==> src/rtl/alu_sequencer.sv <==
// Two-requester command sequencer that drives an external combinational ALU.
// Define ALU_SEQ_ROUND_ROBIN_EN for round-robin arbitration (fixed priority, req0 first, otherwise).
`ifndef NOP
`define NOP 8'h00
`define ADD 8'h01
`define SUB 8'h02
`define AND 8'h03
`define OR  8'h04
`define XOR 8'h05
`define RR  8'h06
`define RL  8'h07
`define INC 8'h08
`define DEC 8'h09
`define JMP 8'h0A
`define JMA 8'h0B
`define CLL 8'h0C
`define RET 8'h0D
`define ST  8'h0E
`endif

module alu_sequencer #(
  parameter int WIDTH = 16
) (
  input  logic             clk,
  input  logic             rst,
  input  logic             req0_valid,
  output logic             req0_ready,
  input  logic [7:0]       req0_op,
  input  logic [WIDTH-1:0] req0_a,
  input  logic [WIDTH-1:0] req0_b,
  input  logic [3:0]       req0_cnt,
  input  logic             req1_valid,
  output logic             req1_ready,
  input  logic [7:0]       req1_op,
  input  logic [WIDTH-1:0] req1_a,
  input  logic [WIDTH-1:0] req1_b,
  input  logic [3:0]       req1_cnt,
  output logic [7:0]       alu_op,
  output logic [WIDTH-1:0] alu_in1,
  output logic [WIDTH-1:0] alu_in2,
  input  logic [WIDTH-1:0] alu_out,
  output logic             rsp_valid,
  input  logic             rsp_ready,
  output logic [WIDTH-1:0] rsp_data,
  output logic             rsp_id,
  output logic             busy
);

  typedef enum logic [1:0] {IDLE, EXEC, RESP} state_t;

  state_t           state, state_nxt;
  logic [7:0]       op_q;
  logic [WIDTH-1:0] acc;
  logic [WIDTH-1:0] b_q;
  logic [3:0]       iter;
  logic             id_q;
  logic             grant0, grant1;
  logic             accept, sel;
  logic [3:0]       cnt_sel;

  function automatic logic is_iter(input logic [7:0] op);
    return (op == `RR) || (op == `RL) || (op == `INC) || (op == `DEC);
  endfunction

  function automatic logic is_ctrl(input logic [7:0] op);
    return (op == `JMP) || (op == `JMA) || (op == `CLL) ||
           (op == `RET) || (op == `ST)  || (op == `NOP);
  endfunction

`ifdef ALU_SEQ_ROUND_ROBIN_EN
  // last_id holds the requester granted most recently; reset value 1 favours req0.
  logic last_id;

  assign grant0 = req0_valid & (~req1_valid | last_id);
  assign grant1 = req1_valid & (~req0_valid | ~last_id);

  always_ff @(posedge clk) begin
    if (rst)
      last_id <= 1'b1;
    else if (accept)
      last_id <= sel;
  end
`else
  assign grant0 = req0_valid;
  assign grant1 = req1_valid & ~req0_valid;
`endif

  assign req0_ready = (state == IDLE) & grant0;
  assign req1_ready = (state == IDLE) & grant1;
  assign accept     = req0_ready | req1_ready;
  assign sel        = req1_ready;
  assign cnt_sel    = sel ? req1_cnt : req0_cnt;

  always_comb begin
    state_nxt = state;
    case (state)
      IDLE:    if (accept) state_nxt = EXEC;
      EXEC:    if (!is_iter(op_q) || (iter <= 4'd1)) state_nxt = RESP;
      RESP:    if (rsp_ready) state_nxt = IDLE;
      default: state_nxt = IDLE;
    endcase
  end

  always_ff @(posedge clk) begin
    if (rst) begin
      state <= IDLE;
      acc   <= '0;
      iter  <= '0;
      id_q  <= 1'b0;
      op_q  <= `NOP;
    end else begin
      state <= state_nxt;
      case (state)
        IDLE: if (accept) begin
          op_q <= sel ? req1_op : req0_op;
          acc  <= sel ? req1_a : req0_a;
          id_q <= sel;
          iter <= (cnt_sel == 4'd0) ? 4'd1 : cnt_sel;
        end
        EXEC: begin
          iter <= iter - 4'd1;
          if (!is_ctrl(op_q))
            acc <= alu_out;
        end
        default: ;
      endcase
    end
  end

  // Operand B is only visible on alu_in2 during EXEC, so it needs no reset.
  always_ff @(posedge clk) begin
    if ((state == IDLE) && accept)
      b_q <= sel ? req1_b : req0_b;
  end

  assign alu_op    = (state == EXEC) ? op_q : `NOP;
  assign alu_in1   = (state == EXEC) ? acc  : '0;
  assign alu_in2   = (state == EXEC) ? b_q  : '0;
  assign rsp_valid = (state == RESP);
  assign rsp_data  = acc;
  assign rsp_id    = id_q;
  assign busy      = (state != IDLE);

endmodule

==> config.mk <==
export PLATFORM = ihp-sg13g2
export DESIGN_NAME = alu_sequencer
export DESIGN_NICKNAME = d
export VERILOG_FILES = /design/src/rtl/alu_sequencer.sv
export SDC_FILE = /design/constraint.sdc
export NUM_CORES = 1
export LEC_CHECK = 0
export BUFFER_PORTS_ARGS = -buffer_cell sg13g2_buf_2
export CORE_AREA = 18 18 152 169
export CTS_BUF_LIST = sg13g2_buf_8
export DETAILED_ROUTE_END_ITERATION = 12
export DIE_AREA = 0 0 170 187
export GPL_TIMING_DRIVEN = 0
export PLACE_DENSITY_LB_ADDON = 0.1
export SETUP_SLACK_MARGIN = 0.3
export SLEW_MARGIN = 20
export SYNTH_ARGS = -nofsm -noshare
export SYNTH_HDL_FRONTEND = slang
export SYNTH_SLANG_ARGS = --single-unit
==> constraint.sdc <==
create_clock -name clk -period 1.2 [get_ports clk]
set_input_delay 0 -clock clk [delete_from_list [all_inputs] [get_ports clk]]
set_output_delay 0 -clock clk [all_outputs]
set_load 0.02 [all_outputs]
**Yosys cells after proc, flatten, opt, wreduce, memory -nomap -nowiden**

Cells that the tools add are included.

- Bitwise operators: 5
- Order comparisons: 1
- Mux-type cells: 17
- Reduce and logical (&&, ||, !) cells: 20
- Eq/ne operators: 15
- $add $sub $neg: 1

Operators by type and width:

| operator | number |
|---|---|
| 16-bit 2-to-1 mux | 6 |
| 8-bit by 4-bit equality test with 1-bit output (second input constant) | 7 |
| 16-bit case mux with 2 select lines | 1 |
| 8-bit by 3-bit equality test with 1-bit output (second input constant) | 2 |
| 8-bit 2-to-1 mux | 2 |
| 4-bit 2-to-1 mux | 3 |
| 1-bit logical OR | 9 |
| 8-bit logical NOT | 1 |
| 4-bit case mux with 2 select lines | 1 |
| 2-bit 2-to-1 mux | 3 |
| 2-bit != test (second input constant) | 3 |
| 2-bit case mux with 3 select lines | 1 |
| 3-bit AND reduction | 2 |
| 4-bit by 1-bit <= comparator with 1-bit output (second input constant) | 1 |
| 4-bit logical NOT | 1 |
| 2-bit AND reduction | 2 |
| 2-bit nonzero test | 2 |
| 4-bit by 1-bit subtractor with 4-bit output (second input constant) | 1 |
| 1-bit AND | 3 |
| 2-bit by 1-bit equality test with 1-bit output (second input constant) | 1 |
| 2-bit equality test (second input constant) | 1 |
| 2-bit logical NOT | 1 |
| 2-bit by 1-bit != test with 1-bit output (second input constant) | 1 |
| 1-bit logical AND | 1 |
| other kinds (3) | 3 |

- Logic and storage cells: 65
- Input port bits: 109
- Register bits after elaboration: 47
- Output and inout port bits: 61

**Longest topological paths before layout**

Gate-level depths: netlist of run 1.

- Depth after elaboration: 8
- Depth in mapped cells: 8
- Depth with buffers taken out: 6

**Least setup slack after synthesis of run 1**

No wires, ideal clock.

- Kind: flip-flop to flip-flop
- From: register op_q[1]
- To: register acc[10], in the netlist rsp_data[10]
- Arrival time: 0.904 ns
- Required time: 1.074 ns
- Stages on the path, launching flop included: 8
- Clock period less this slack: 1.030 ns
- Setup time: 0.126 ns
- Path slack: 0.170 ns
- Cells stage by stage: dfrbpq_1 -> xor2_1 -> o21ai_1 -> a21o_1 -> buf_8 -> buf_16 -> nand4_1 -> a21oi_1

- Cells in the longest elaborated chain, start to end: 8
- Elaborated cells between the ends (all ways): 13
- Those cells by class: eq/ne (6); reduce/logical (7)

RTL lines:

| item | line | text |
|---|---|---|
| from (decl) | 52 | `logic [7:0] op_q;` |
| from (signal assigned) | 110 | `` op_q <= `NOP; `` |
| from (signal assigned) | 115 | `op_q <= sel ? req1_op : req0_op;` |
| 8-bit by 4-bit equality test with 1-bit output (no source line) | -- |  |
| 1-bit logical OR (4 in a row) | 66 | `` return (op == `JMP) \|\| (op == `JMA) \|\| (op == `CLL) \|\| `` |
| 1-bit logical OR * | 66 |  |
| 2-bit != test (no source line) * | -- |  |
| 3-bit AND reduction (no source line) * | -- |  |
| to (signal assigned) | 116 | `acc <= sel ? req1_a : req0_a;` |
| to (signal assigned) | 123 | `acc <= alu_out;` |
| to (decl) | 53 | `logic [WIDTH-1:0] acc;` |

Mark *: on every way between the ends. The rest lies on a longest branch, timed or not.
A chain may end at the register's enable or synchronous reset.

**Worst setup path in the final report of run 1**

- From: register state[0]
- To: register op_q[7]

- Cells in the longest elaborated chain, start to end: 4
- Elaborated cells between the ends (all ways): 6
- Those cells by class: mux (1); bitwise (3); reduce/logical (2)

RTL lines:

| item | line | text |
|---|---|---|
| from (decl) | 51 | `state_t state, state_nxt;` |
| from (signal assigned) | 112 | `state <= state_nxt;` |
| 2-bit logical NOT * | 88, 89, 113 |  |
| 1-bit AND (on tied branches) | 88, 89 |  |
| 1-bit OR | 90 | `assign accept = req0_ready \| req1_ready;` |
| 2-bit AND reduction (no source line) | -- |  |

Marked as above.

==> results.json, run 1 <==
{
  "drv_fanout": 0,
  "place_congestion": 0.570,
  "wl_um": 20500,
  "path_cells": "nor2_2 -> buf_8 -> buf_16 -> inv_8 -> buf_16 -> nor2_2 -> buf_2 -> buf_8 -> buf_16 -> mux2_1 -> nor2_2 -> nor3_1",
  "ios": 170,
  "crit_family": "buffers and inverters",
  "setup_violations": 3,
  "drt-wirelength-per-cell_um": 28.8,
  "p_clk_frac": 0.181,
  "start_util": 0.296,
  "clk_latency_ns": 0.18,
  "internal_power_w": 0.00419,
  "cts_tree": "done",
  "syn_inst": 402,
  "drtAntennaViolNets": 0,
  "combPwrFrac": 0.361,
  "fin_crit_sh": 1.01,
  "drv_cap": 0,
  "grt_max_degree": 9,
  "grt_antenna_before_repair": 0,
  "synth.area.top_cells": "dfrbpq_1, and2_1, o21ai_1",
  "critPathLaunchType": "register",
  "overflow": 0,
  "rrSetupSlack_ns": -0.008,
  "drv_slew": 0,
  "drive_gt1_frac": 0.395,
  "hpwl_um": 16600,
  "cp-end-kind": "register",
  "violations": "setup timing",
  "power_leakage_nw": 681,
  "dr.pass1.iters": 4,
  "yosysMostFrequentCell": "and2_1",
  "status": "complete, but fails checks",
  "clock_sinks": 47,
  "synth.distinct_cells": 32,
  "die_h_um": 187,
  "reg2reg_from": "state[0]",
  "multi_input_area_um2": 3120,
  "grt_setup_unrepaired": "yes",
  "drc_errors": 0,
  "critical_path_buf_inv_count": 7,
  "rows": 39,
  "fin_hold_ws_ns": 0.0212,
  "max_slew.worst_pin.slew_ns": 0.225,
  "crit_path_max_incr_delay_ns": 0.20,
  "numPortBuffers": 168,
  "ys.warnings.count": 1,
  "yosys-top-cells-count": "and2_1, o21ai_1, dfrbpq_1",
  "clkTransAtPathRegs_ns": 0.03,
  "whs_path_depth": 3,
  "fin_nets": 816,
  "synth_area_um2": 5830,
  "crit_slowest_cell": "dfrbpq_2",
  "cp_max_fo": 8,
  "synth.largest_area_cell": "dfrbpq_1",
  "hp-start": "req0_b[3]",
  "reg2regPathDepth": 12,
  "synth_ff_type": "dfrbpq_1",
  "drtIter0Drc": 200,
  "regArea_um2": 2310,
  "grt_use_total": 0.0872,
  "vdd_drop_max_uv": 20900,
  "area_growth_pct": 80.6,
  "n_tap_cell": 0,
  "grt_pass1_wl_um": 30300,
  "vias": 4013,
  "hold_viol_final": 0,
  "fin_area_um2": 10500,
  "crit_type": "register to register",
  "fillers": 1144,
  "p_sw_frac": 0.249,
  "p_per_area_nw_per_um2": 530,
  "place_area_um2": 8010,
  "min_path_type": "primary input to register",
  "relSlewSlack": 0.910,
  "grt_pass1_vias": 4164,
  "p_sw_w": 0.00139,
  "h-tree-depth": 3,
  "numCtsBuffers": 9,
  "r2r_end": "op_q[7]",
  "holdBufCountCts": 0,
  "clock-skew-final_ns": 0.00419,
  "worstHoldEndpoint": "b_q[3]",
  "clockBufferDepth": 2,
  "worst_ep_arrival_time_ns": 1.26,
  "p_seq_frac": 0.458,
  "worst_ep_required_time_ns": 1.25,
  "setup_ws_ns": -0.00833,
  "synth_seq_area_share": 0.395,
  "antennaDiodeCount": 0,
  "die_area_um2": 31800,
  "avgSynthCellArea_um2": 14.5,
  "chipWidth_um": 170,
  "cts_root_buf": "buf_8",
  "fmax_ghz": 0.828,
  "synth_seq_cells": 47,
  "fin_crit_ns": 1.21,
  "viasPerCell": 5.64,
  "coreArea_um2": 19700,
  "synth_top_cell_area_share": 0.395
}
worst max path at each step:
stage                     startpoint      endpoint  slack, ns  depth (start not counted)
after global routing        state[1]  rsp_data[13]      -0.08                         10
after floorplan              op_q[2]  rsp_data[10]       0.21                          7
after detailed placement    state[1]       iter[0]      -0.69                         11
after CTS                   state[1]       op_q[7]     -0.007                         12
after global placement      state[0]    alu_in2[3]      -0.03                          5
final                       state[0]       op_q[7]     -0.008                         12
flip-flops by register name (all words and copies together), names as in the netlist:
| register | flops |
|---|---|
| iter | 4 |
| state | 2 |
| b_q | 16 |
| rsp_id | 1 |
| rsp_data | 16 |
| op_q | 8 |
worst min-delay path, stage by stage:
cell	delay (ns)
buf_2	0.05
a22oi_1	0.05
o21ai_1	0.04
metal layers:
layer / GRT usage / vias to the layer above / routed length, um
Metal5: 0 / - / 0
Metal4: 0.00350 / 0 / 951
Metal3: 0.133 / 130 / 8900
Metal2: 0.224 / 1843 / 10700
Metal1: - / 2040 / -
metrics by stage:
| stage | TNS, ns | instances | setup slack (ns) | util | power [W] |
|---|---|---|---|---|---|
| 6_report | -0.0151 | 712 | -0.00833 | 0.536 | 0.00558 |
| 5_1_grt | -1.18 | 712 | -0.0783 | 0.536 | 0.00585 |
| 4_1_cts | -0.0120 | 705 | -0.00709 | 0.519 | 0.00551 |
| 3_5_place_dp | -23.09 | 655 | -0.686 | 0.407 | 0.00383 |
| 3_3_place_gp | -0.416 | 616 | -0.0282 | 0.393 | 0.00374 |
| 2_1_floorplan | 0 | 448 | 0.210 | - | 0.00329 |
placed cells by master, fill, tap and decap left out, drive strengths merged, types with 21 or more instances in the layout:
master  synthesis  layout
buf            38     295
and2           58      58
o21ai          56      56
tiehi           1      47
dfrbpq         47      47
nand3          35      35
a22oi          35      35
nor2           27      27
a21oi          22      22
nand2b         21      21
layout make-up:
class,instances,area share
flip-flops and latches,47,0.219
inverters,5,0.00396
plain buffers,38,0.0732
multi-input cells,311,0.296
clock buffers,9,0.0202
tie cells,47,0.0324
repair buffers,248,0.352
clock inverters,7,0.00362
power groups by stage:
stage / Combinational [W] / Sequential, W / Clock (W)
final: 0.00202 / 0.00256 / 0.00101
after global placement: 0.00116 / 0.00258 / 0
after CTS: 0.00191 / 0.00256 / 0.00104
after floorplan: 0.000706 / 0.00258 / 0
after global routing: 0.00216 / 0.00259 / 0.00110
after detailed placement: 0.00125 / 0.00258 / 0
timing repair:
item                       CTS  global route
setup endpoints to repair   90            90
hold endpoints to repair     0             0
setup buffers               34             7
gates resized for setup    172            28
pin swaps                   32            27
cells by family after synthesis:
kind of cell | count (synthesis) | synth area share
multiplexers | 12 | 0.0373
AO/OA/AOI/OAI | 117 | 0.198
XOR/XNOR | 1 | 0.00249
buffers and inverters | 43 | 0.0834
flip-flops | 47 | 0.395
other | 1 | 0.00124
AND/OR/NAND/NOR | 181 | 0.283
Note: power is estimated with default switching activity, not from simulation.
==> run 2, diff against run 1 <==
--- a/config.mk
+++ b/config.mk
@@ -11,6 +11,7 @@
 export DETAILED_ROUTE_END_ITERATION = 12
 export DIE_AREA = 0 0 170 187
 export GPL_TIMING_DRIVEN = 0
+export HOLD_SLACK_MARGIN = 0.1
 export PLACE_DENSITY_LB_ADDON = 0.1
 export SETUP_SLACK_MARGIN = 0.3
 export SLEW_MARGIN = 20
==> run 2 against run 1 <==
Compared with the run above:
- the flow still finishes with violations (setup timing)
- total power rose by 1.7%
- register-to-register slack hardly changed
- clock skew barely moved
- final cell count grew 6.3%
- non-clock buffer count up 45
- first-iteration DRC count grew 28%
- largest power group unchanged
- die area unchanged
==> results.json, run 2 (synthesized netlist as in run 1, its figures left out) <==
{
  "status": "complete, but fails checks",
  "violations": "setup timing",
  "clkTransAtPathRegs_ns": 0.03,
  "n_tap_cell": 0,
  "setup_violations": 4,
  "numPortBuffers": 168,
  "grt_antenna_before_repair": 0,
  "drv_cap": 0,
  "h-tree-depth": 3,
  "mostFrequentLayoutCell": "buf_2",
  "clk_latency_ns": 0.18,
  "rows": 39,
  "placed_cells": 655,
  "clock-skew-final_ns": 0.00448,
  "power_leakage_nw": 654,
  "dr.pass1.iters": 4,
  "combPwrFrac": 0.371,
  "worst_ep_arrival_time_ns": 1.26,
  "p_per_area_nw_per_um2": 504,
  "cp-end-kind": "register",
  "reg2regPathDepth": 12,
  "fin_crit_sh": 1.01,
  "drv_fanout": 0,
  "grt_use_total": 0.0893,
  "p_clk_frac": 0.178,
  "vdd_drop_max_uv": 21000,
  "setup_ws_ns": -0.00838,
  "min_path_type": "primary input to register",
  "drt-wirelength-per-cell_um": 27.7,
  "drc_errors": 0,
  "p_sw_frac": 0.248,
  "internal_power_w": 0.00427,
  "fmax_ghz": 0.828,
  "grt_setup_unrepaired": "yes",
  "final_cell_mix": "buf_2, buf_8, o21ai_1",
  "fin_crit_ns": 1.21,
  "wl_um": 21000,
  "worst_ep_required_time_ns": 1.25,
  "relSlewSlack": 0.909,
  "cp_max_fo": 8,
  "hpwl_um": 16600,
  "setup_tns_ns": -0.0191,
  "fin_nets": 861,
  "grt_pass1_vias": 4285,
  "power_w": 0.00568,
  "die_area_um2": 31800,
  "cts_tree": "done",
  "fin_area_um2": 11300,
  "ios": 170,
  "crit_type": "register to register",
  "drtIter0Drc": 257,
  "clockBufferDepth": 2,
  "grt_max_degree": 9,
  "coreArea_um2": 19700,
  "area_growth_pct": 93.2,
  "grt_pass1_wl_um": 31200,
  "fin_hold_ws_ns": 0.107,
  "p_sw_w": 0.00141,
  "p_seq_frac": 0.451,
  "instances_no_fill": 757,
  "place_congestion": 0.570,
  "max_slew.worst_pin.slew_ns": 0.229,
  "vias": 4125,
  "hold_viol_final": 0,
  "cts_root_buf": "buf_8",
  "whs_path_depth": 4,
  "place_area_um2": 8010,
  "numCtsBuffers": 9,
  "drv_slew": 0,
  "clock_sinks": 47,
  "viasPerCell": 5.45,
  "drtAntennaViolNets": 0,
  "start_util": 0.296,
  "antennaDiodeCount": 0,
  "die_h_um": 187,
  "chipWidth_um": 170,
  "rrSetupSlack_ns": -0.008,
  "overflow": 0,
  "critPathLaunchType": "register",
  "drive_gt1_frac": 0.373
}
-- run 2: path summary, 6_finish.rpt --
check | from | endpoint
max | state[0] | op_q[7]
min reg2reg | rsp_id | rsp_id
max reg2reg | state[0] | op_q[7]
min | alu_out[8] | rsp_data[8]
-- run 2: routing by layer --
metal | wire length, um | global-route usage
Metal5 | 0 | 0
Metal4 | 1030 | 0.00350
Metal2 | 11100 | 0.233
Metal3 | 8890 | 0.133
-- run 2: cell type report --
type / count / area, um2
buffer: 38 / 771
fill: 1078 / 8410
timing repair buffer: 293 / 4430
multi-input combinational: 311 / 3120
clock inverter: 7 / 38.1
sequential: 47 / 2310
tie: 47 / 341
inverter: 5 / 41.7
clock buffer: 9 / 212
-- run 2: per-stage QoR --
step | utilization | setup WS (ns)
after floorplan | - | 0.210
final | 0.573 | -0.00838
after global placement | 0.393 | -0.0282
after detailed placement | 0.407 | -0.686
after global routing | 0.573 | -0.0783
after CTS | 0.553 | -0.00709
-- run 2: power groups by stage --
stage / clock [W] / combinational, W / sequential, W
after floorplan: 0 / 0.000706 / 0.00258
after global placement: 0 / 0.00116 / 0.00258
after detailed placement: 0 / 0.00125 / 0.00258
after CTS: 0.00104 / 0.00199 / 0.00256
after global routing: 0.00111 / 0.00225 / 0.00259
final: 0.00101 / 0.00210 / 0.00256
-- run 2: worst max-delay path, cell delays in order, from the launching register on --
cell and delay [ns]:
dfrbpq_2 0.20, nor2_2 0.07, buf_8 0.08, buf_16 0.07
inv_8 0.02, buf_16 0.07, nor2_2 0.06, buf_2 0.10
buf_8 0.08, buf_16 0.07, mux2_1 0.17, nor2_2 0.05
nor3_1 0.04
-- run 2: timing repair --
item                       CTS  global route
cloned                       0             0
setup endpoints to repair   90            90
setup buffers               34             7
hold endpoints to repair    28             2
resized for setup          172            28
pin swaps                   32            27
hold buffers                41             4
==> run 3, diff against run 2 <==
--- a/config.mk
+++ b/config.mk
@@ -5,7 +5,8 @@
 export SDC_FILE = /design/constraint.sdc
 export NUM_CORES = 1
 export LEC_CHECK = 0
-export BUFFER_PORTS_ARGS = -buffer_cell sg13g2_buf_2
+export BUFFER_PORTS_ARGS = -buffer_cell sg13g2_buf_4
+export CAP_MARGIN = 30
 export CORE_AREA = 18 18 152 169
 export CTS_BUF_LIST = sg13g2_buf_8
 export DETAILED_ROUTE_END_ITERATION = 12
@@ -14,7 +15,7 @@
 export HOLD_SLACK_MARGIN = 0.1
 export PLACE_DENSITY_LB_ADDON = 0.1
 export SETUP_SLACK_MARGIN = 0.3
-export SLEW_MARGIN = 20
+export SLEW_MARGIN = 10
 export SYNTH_ARGS = -nofsm -noshare
 export SYNTH_HDL_FRONTEND = slang
 export SYNTH_SLANG_ARGS = --single-unit
==> run 3 against run 2 <==
Compared with the run above:
- the flow still finishes with violations (setup timing)
- sequential cell count stayed put
- via count grew 2.7%
- global-route usage rose by 0.66 points
- clock skew grew 0.00088 ns
- die area is the same
- core utilization grew 6.2 points
- first-iteration DRC count rose by 37%
- fmax shrank 4.2%
- sequential power about the same
- final area up 11%
- largest cell class unchanged
==> results.json, run 3 (synthesized netlist as in run 1, its figures left out) <==
{
  "grt_pass1_wl_um": 33600,
  "final_cell_mix": "buf_4, buf_8, o21ai_1",
  "viasPerCell": 5.49,
  "chipWidth_um": 170,
  "area_growth_pct": 114,
  "fin_nets": 879,
  "drtIter0Drc": 351,
  "grt_pass1_vias": 4587,
  "ios": 170,
  "n_tap_cell": 0,
  "clockBufferDepth": 2,
  "antennaDiodeCount": 0,
  "grt_use_total": 0.0959,
  "mostFrequentLayoutCell": "buf_4",
  "setup_tns_ns": -0.458,
  "critical_path_buf_inv_count": 5,
  "worst_ep_required_time_ns": 1.25,
  "cts_root_buf": "buf_8",
  "wl_metal3_um": 9240,
  "critPathLaunchType": "register",
  "clock-skew-final_ns": 0.00536,
  "fillers": 941,
  "fin_area_um2": 12500,
  "cp_max_fo": 3,
  "reg2reg_from": "state[0]",
  "cp-end-kind": "register",
  "wl_um": 22700,
  "vias": 4235,
  "status": "complete, but fails checks",
  "start_util": 0.296,
  "p_per_area_nw_per_um2": 479,
  "top_layer": "Metal4",
  "grt_setup_unrepaired": "yes",
  "reg2regPathDepth": 10,
  "clock_sinks": 47,
  "die_area_um2": 31800,
  "coreArea_um2": 19700,
  "drtAntennaViolNets": 0,
  "cts_tree": "done",
  "rrSetupSlack_ns": -0.06,
  "fmax_ghz": 0.793,
  "worst_ep_arrival_time_ns": 1.32,
  "rows": 39,
  "min_path_type": "primary input to register",
  "startpoint": "state[0]",
  "wl_metal4_um": 1040,
  "crit_path_max_incr_delay_ns": 0.19,
  "path_cells": "nor2_2 -> buf_8 -> buf_16 -> inv_8 -> buf_16 -> nor2_2 -> buf_2 -> mux2_1 -> a221oi_1 -> a21oi_1",
  "drv_fanout": 0,
  "hpwl_um": 16800,
  "relSlewSlack": 0.902,
  "h-tree-depth": 3,
  "numPortBuffers": 168,
  "regArea_um2": 2310,
  "fin_crit_ns": 1.26,
  "violations": "setup timing",
  "overflow": 0,
  "vdd_drop_max_uv": 22600,
  "numCtsBuffers": 9,
  "setup_violations": 18,
  "r2r_end": "iter[0]",
  "drc_errors": 0,
  "crit_end": "iter[0]",
  "crit_type": "register to register",
  "drt-wirelength-per-cell_um": 29.4,
  "place_congestion": 0.566,
  "wl_metal2_um": 12400,
  "clkTransAtPathRegs_ns": 0.03,
  "fin_crit_sh": 1.05,
  "setup_ws_ns": -0.0612,
  "worst-path-stages": 10,
  "hold_viol_final": 0,
  "clk_latency_ns": 0.18,
  "drv_cap": 0,
  "die_h_um": 187,
  "grt_antenna_before_repair": 0,
  "drv_slew": 0,
  "crit_family": "buffers and inverters",
  "max_slew.worst_pin.slew_ns": 0.246,
  "dr.pass1.iters": 4,
  "place_area_um2": 8920,
  "drive_gt1_frac": 0.404,
  "crit_slowest_cell": "dfrbpq_2",
  "grt_max_degree": 9,
  "power_leakage_nw": 624,
  "multi_input_area_um2": 3190
}
-- run 3: changes by cell type in the layout (fill, tap and decap cells not counted), sizes merged --
cell         delta
inv             -3
buf            +20
dlygate4sd3     -2
-- run 3: per-layer routing --
layer | vias up | track usage
Metal4 | 0 | 0.00700
Metal5 | - | 0
Metal3 | 119 | 0.139
Metal1 | 2167 | -
Metal2 | 1949 | 0.252
-- run 3: stage by stage --
step | std cells | hold WS, ns | total power [W] | setup slack (ns) | util
3_3_place_gp | 616 | 0.193 | 0.00389 | -0.0333 | 0.439
5_1_grt | 772 | 0.111 | 0.00624 | -0.147 | 0.635
4_1_cts | 757 | 0.100 | 0.00582 | -0.0216 | 0.612
6_report | 772 | 0.117 | 0.00598 | -0.0612 | 0.635
2_1_floorplan | 448 | 0.128 | 0.00329 | 0.210 | -
3_5_place_dp | 655 | 0.197 | 0.00399 | -0.687 | 0.454
-- run 3: tightest hold or removal path: cells and delay by family --
family,cells,cell delay [ns]
buffers and inverters,1,0.06
multiplexers,1,0.11
AND/OR/NAND/NOR,2,0.09
-- run 3: worst min path at each step --
| stage | startpoint | to | cells after the start |
|---|---|---|---|
| 5_1_grt | req1_op[3] | op_q[3] | 4 |
| 6_report | req1_op[3] | op_q[3] | 4 |
| 3_5_place_dp | req0_b[14] | b_q[14] | 3 |
| 4_1_cts | req1_b[8] | b_q[8] | 4 |
| 3_3_place_gp | req0_b[11] | b_q[11] | 3 |
| 2_1_floorplan | req0_b[0] | b_q[0] | 2 |
-- run 3: repair_timing --
item,CTS,global route
setup buffers,46,15
endpoints found under the hold margin,31,0
gates resized for setup,216,36
hold buffers,43,0
setup endpoints to repair,90,90
pin swaps,72,43
-- run 3: cell type report --
type / instances / area share
buffer: 38 / 0.0668
clock buffer: 9 / 0.0170
clock inverter: 4 / 0.00174
inverter: 5 / 0.00334
multi-input combinational: 311 / 0.255
sequential: 47 / 0.185
tie: 47 / 0.0273
timing repair buffer: 311 / 0.444
-- run 3: report_power, final --
| part | internal, W | switching [W] | total [W] |
|---|---|---|---|
| Sequential | 0.00243 | 0.000135 | 0.00257 |
| Combinational | 0.00151 | 0.000914 | 0.00243 |
| Clock | 0.000562 | 0.000429 | 0.000992 |
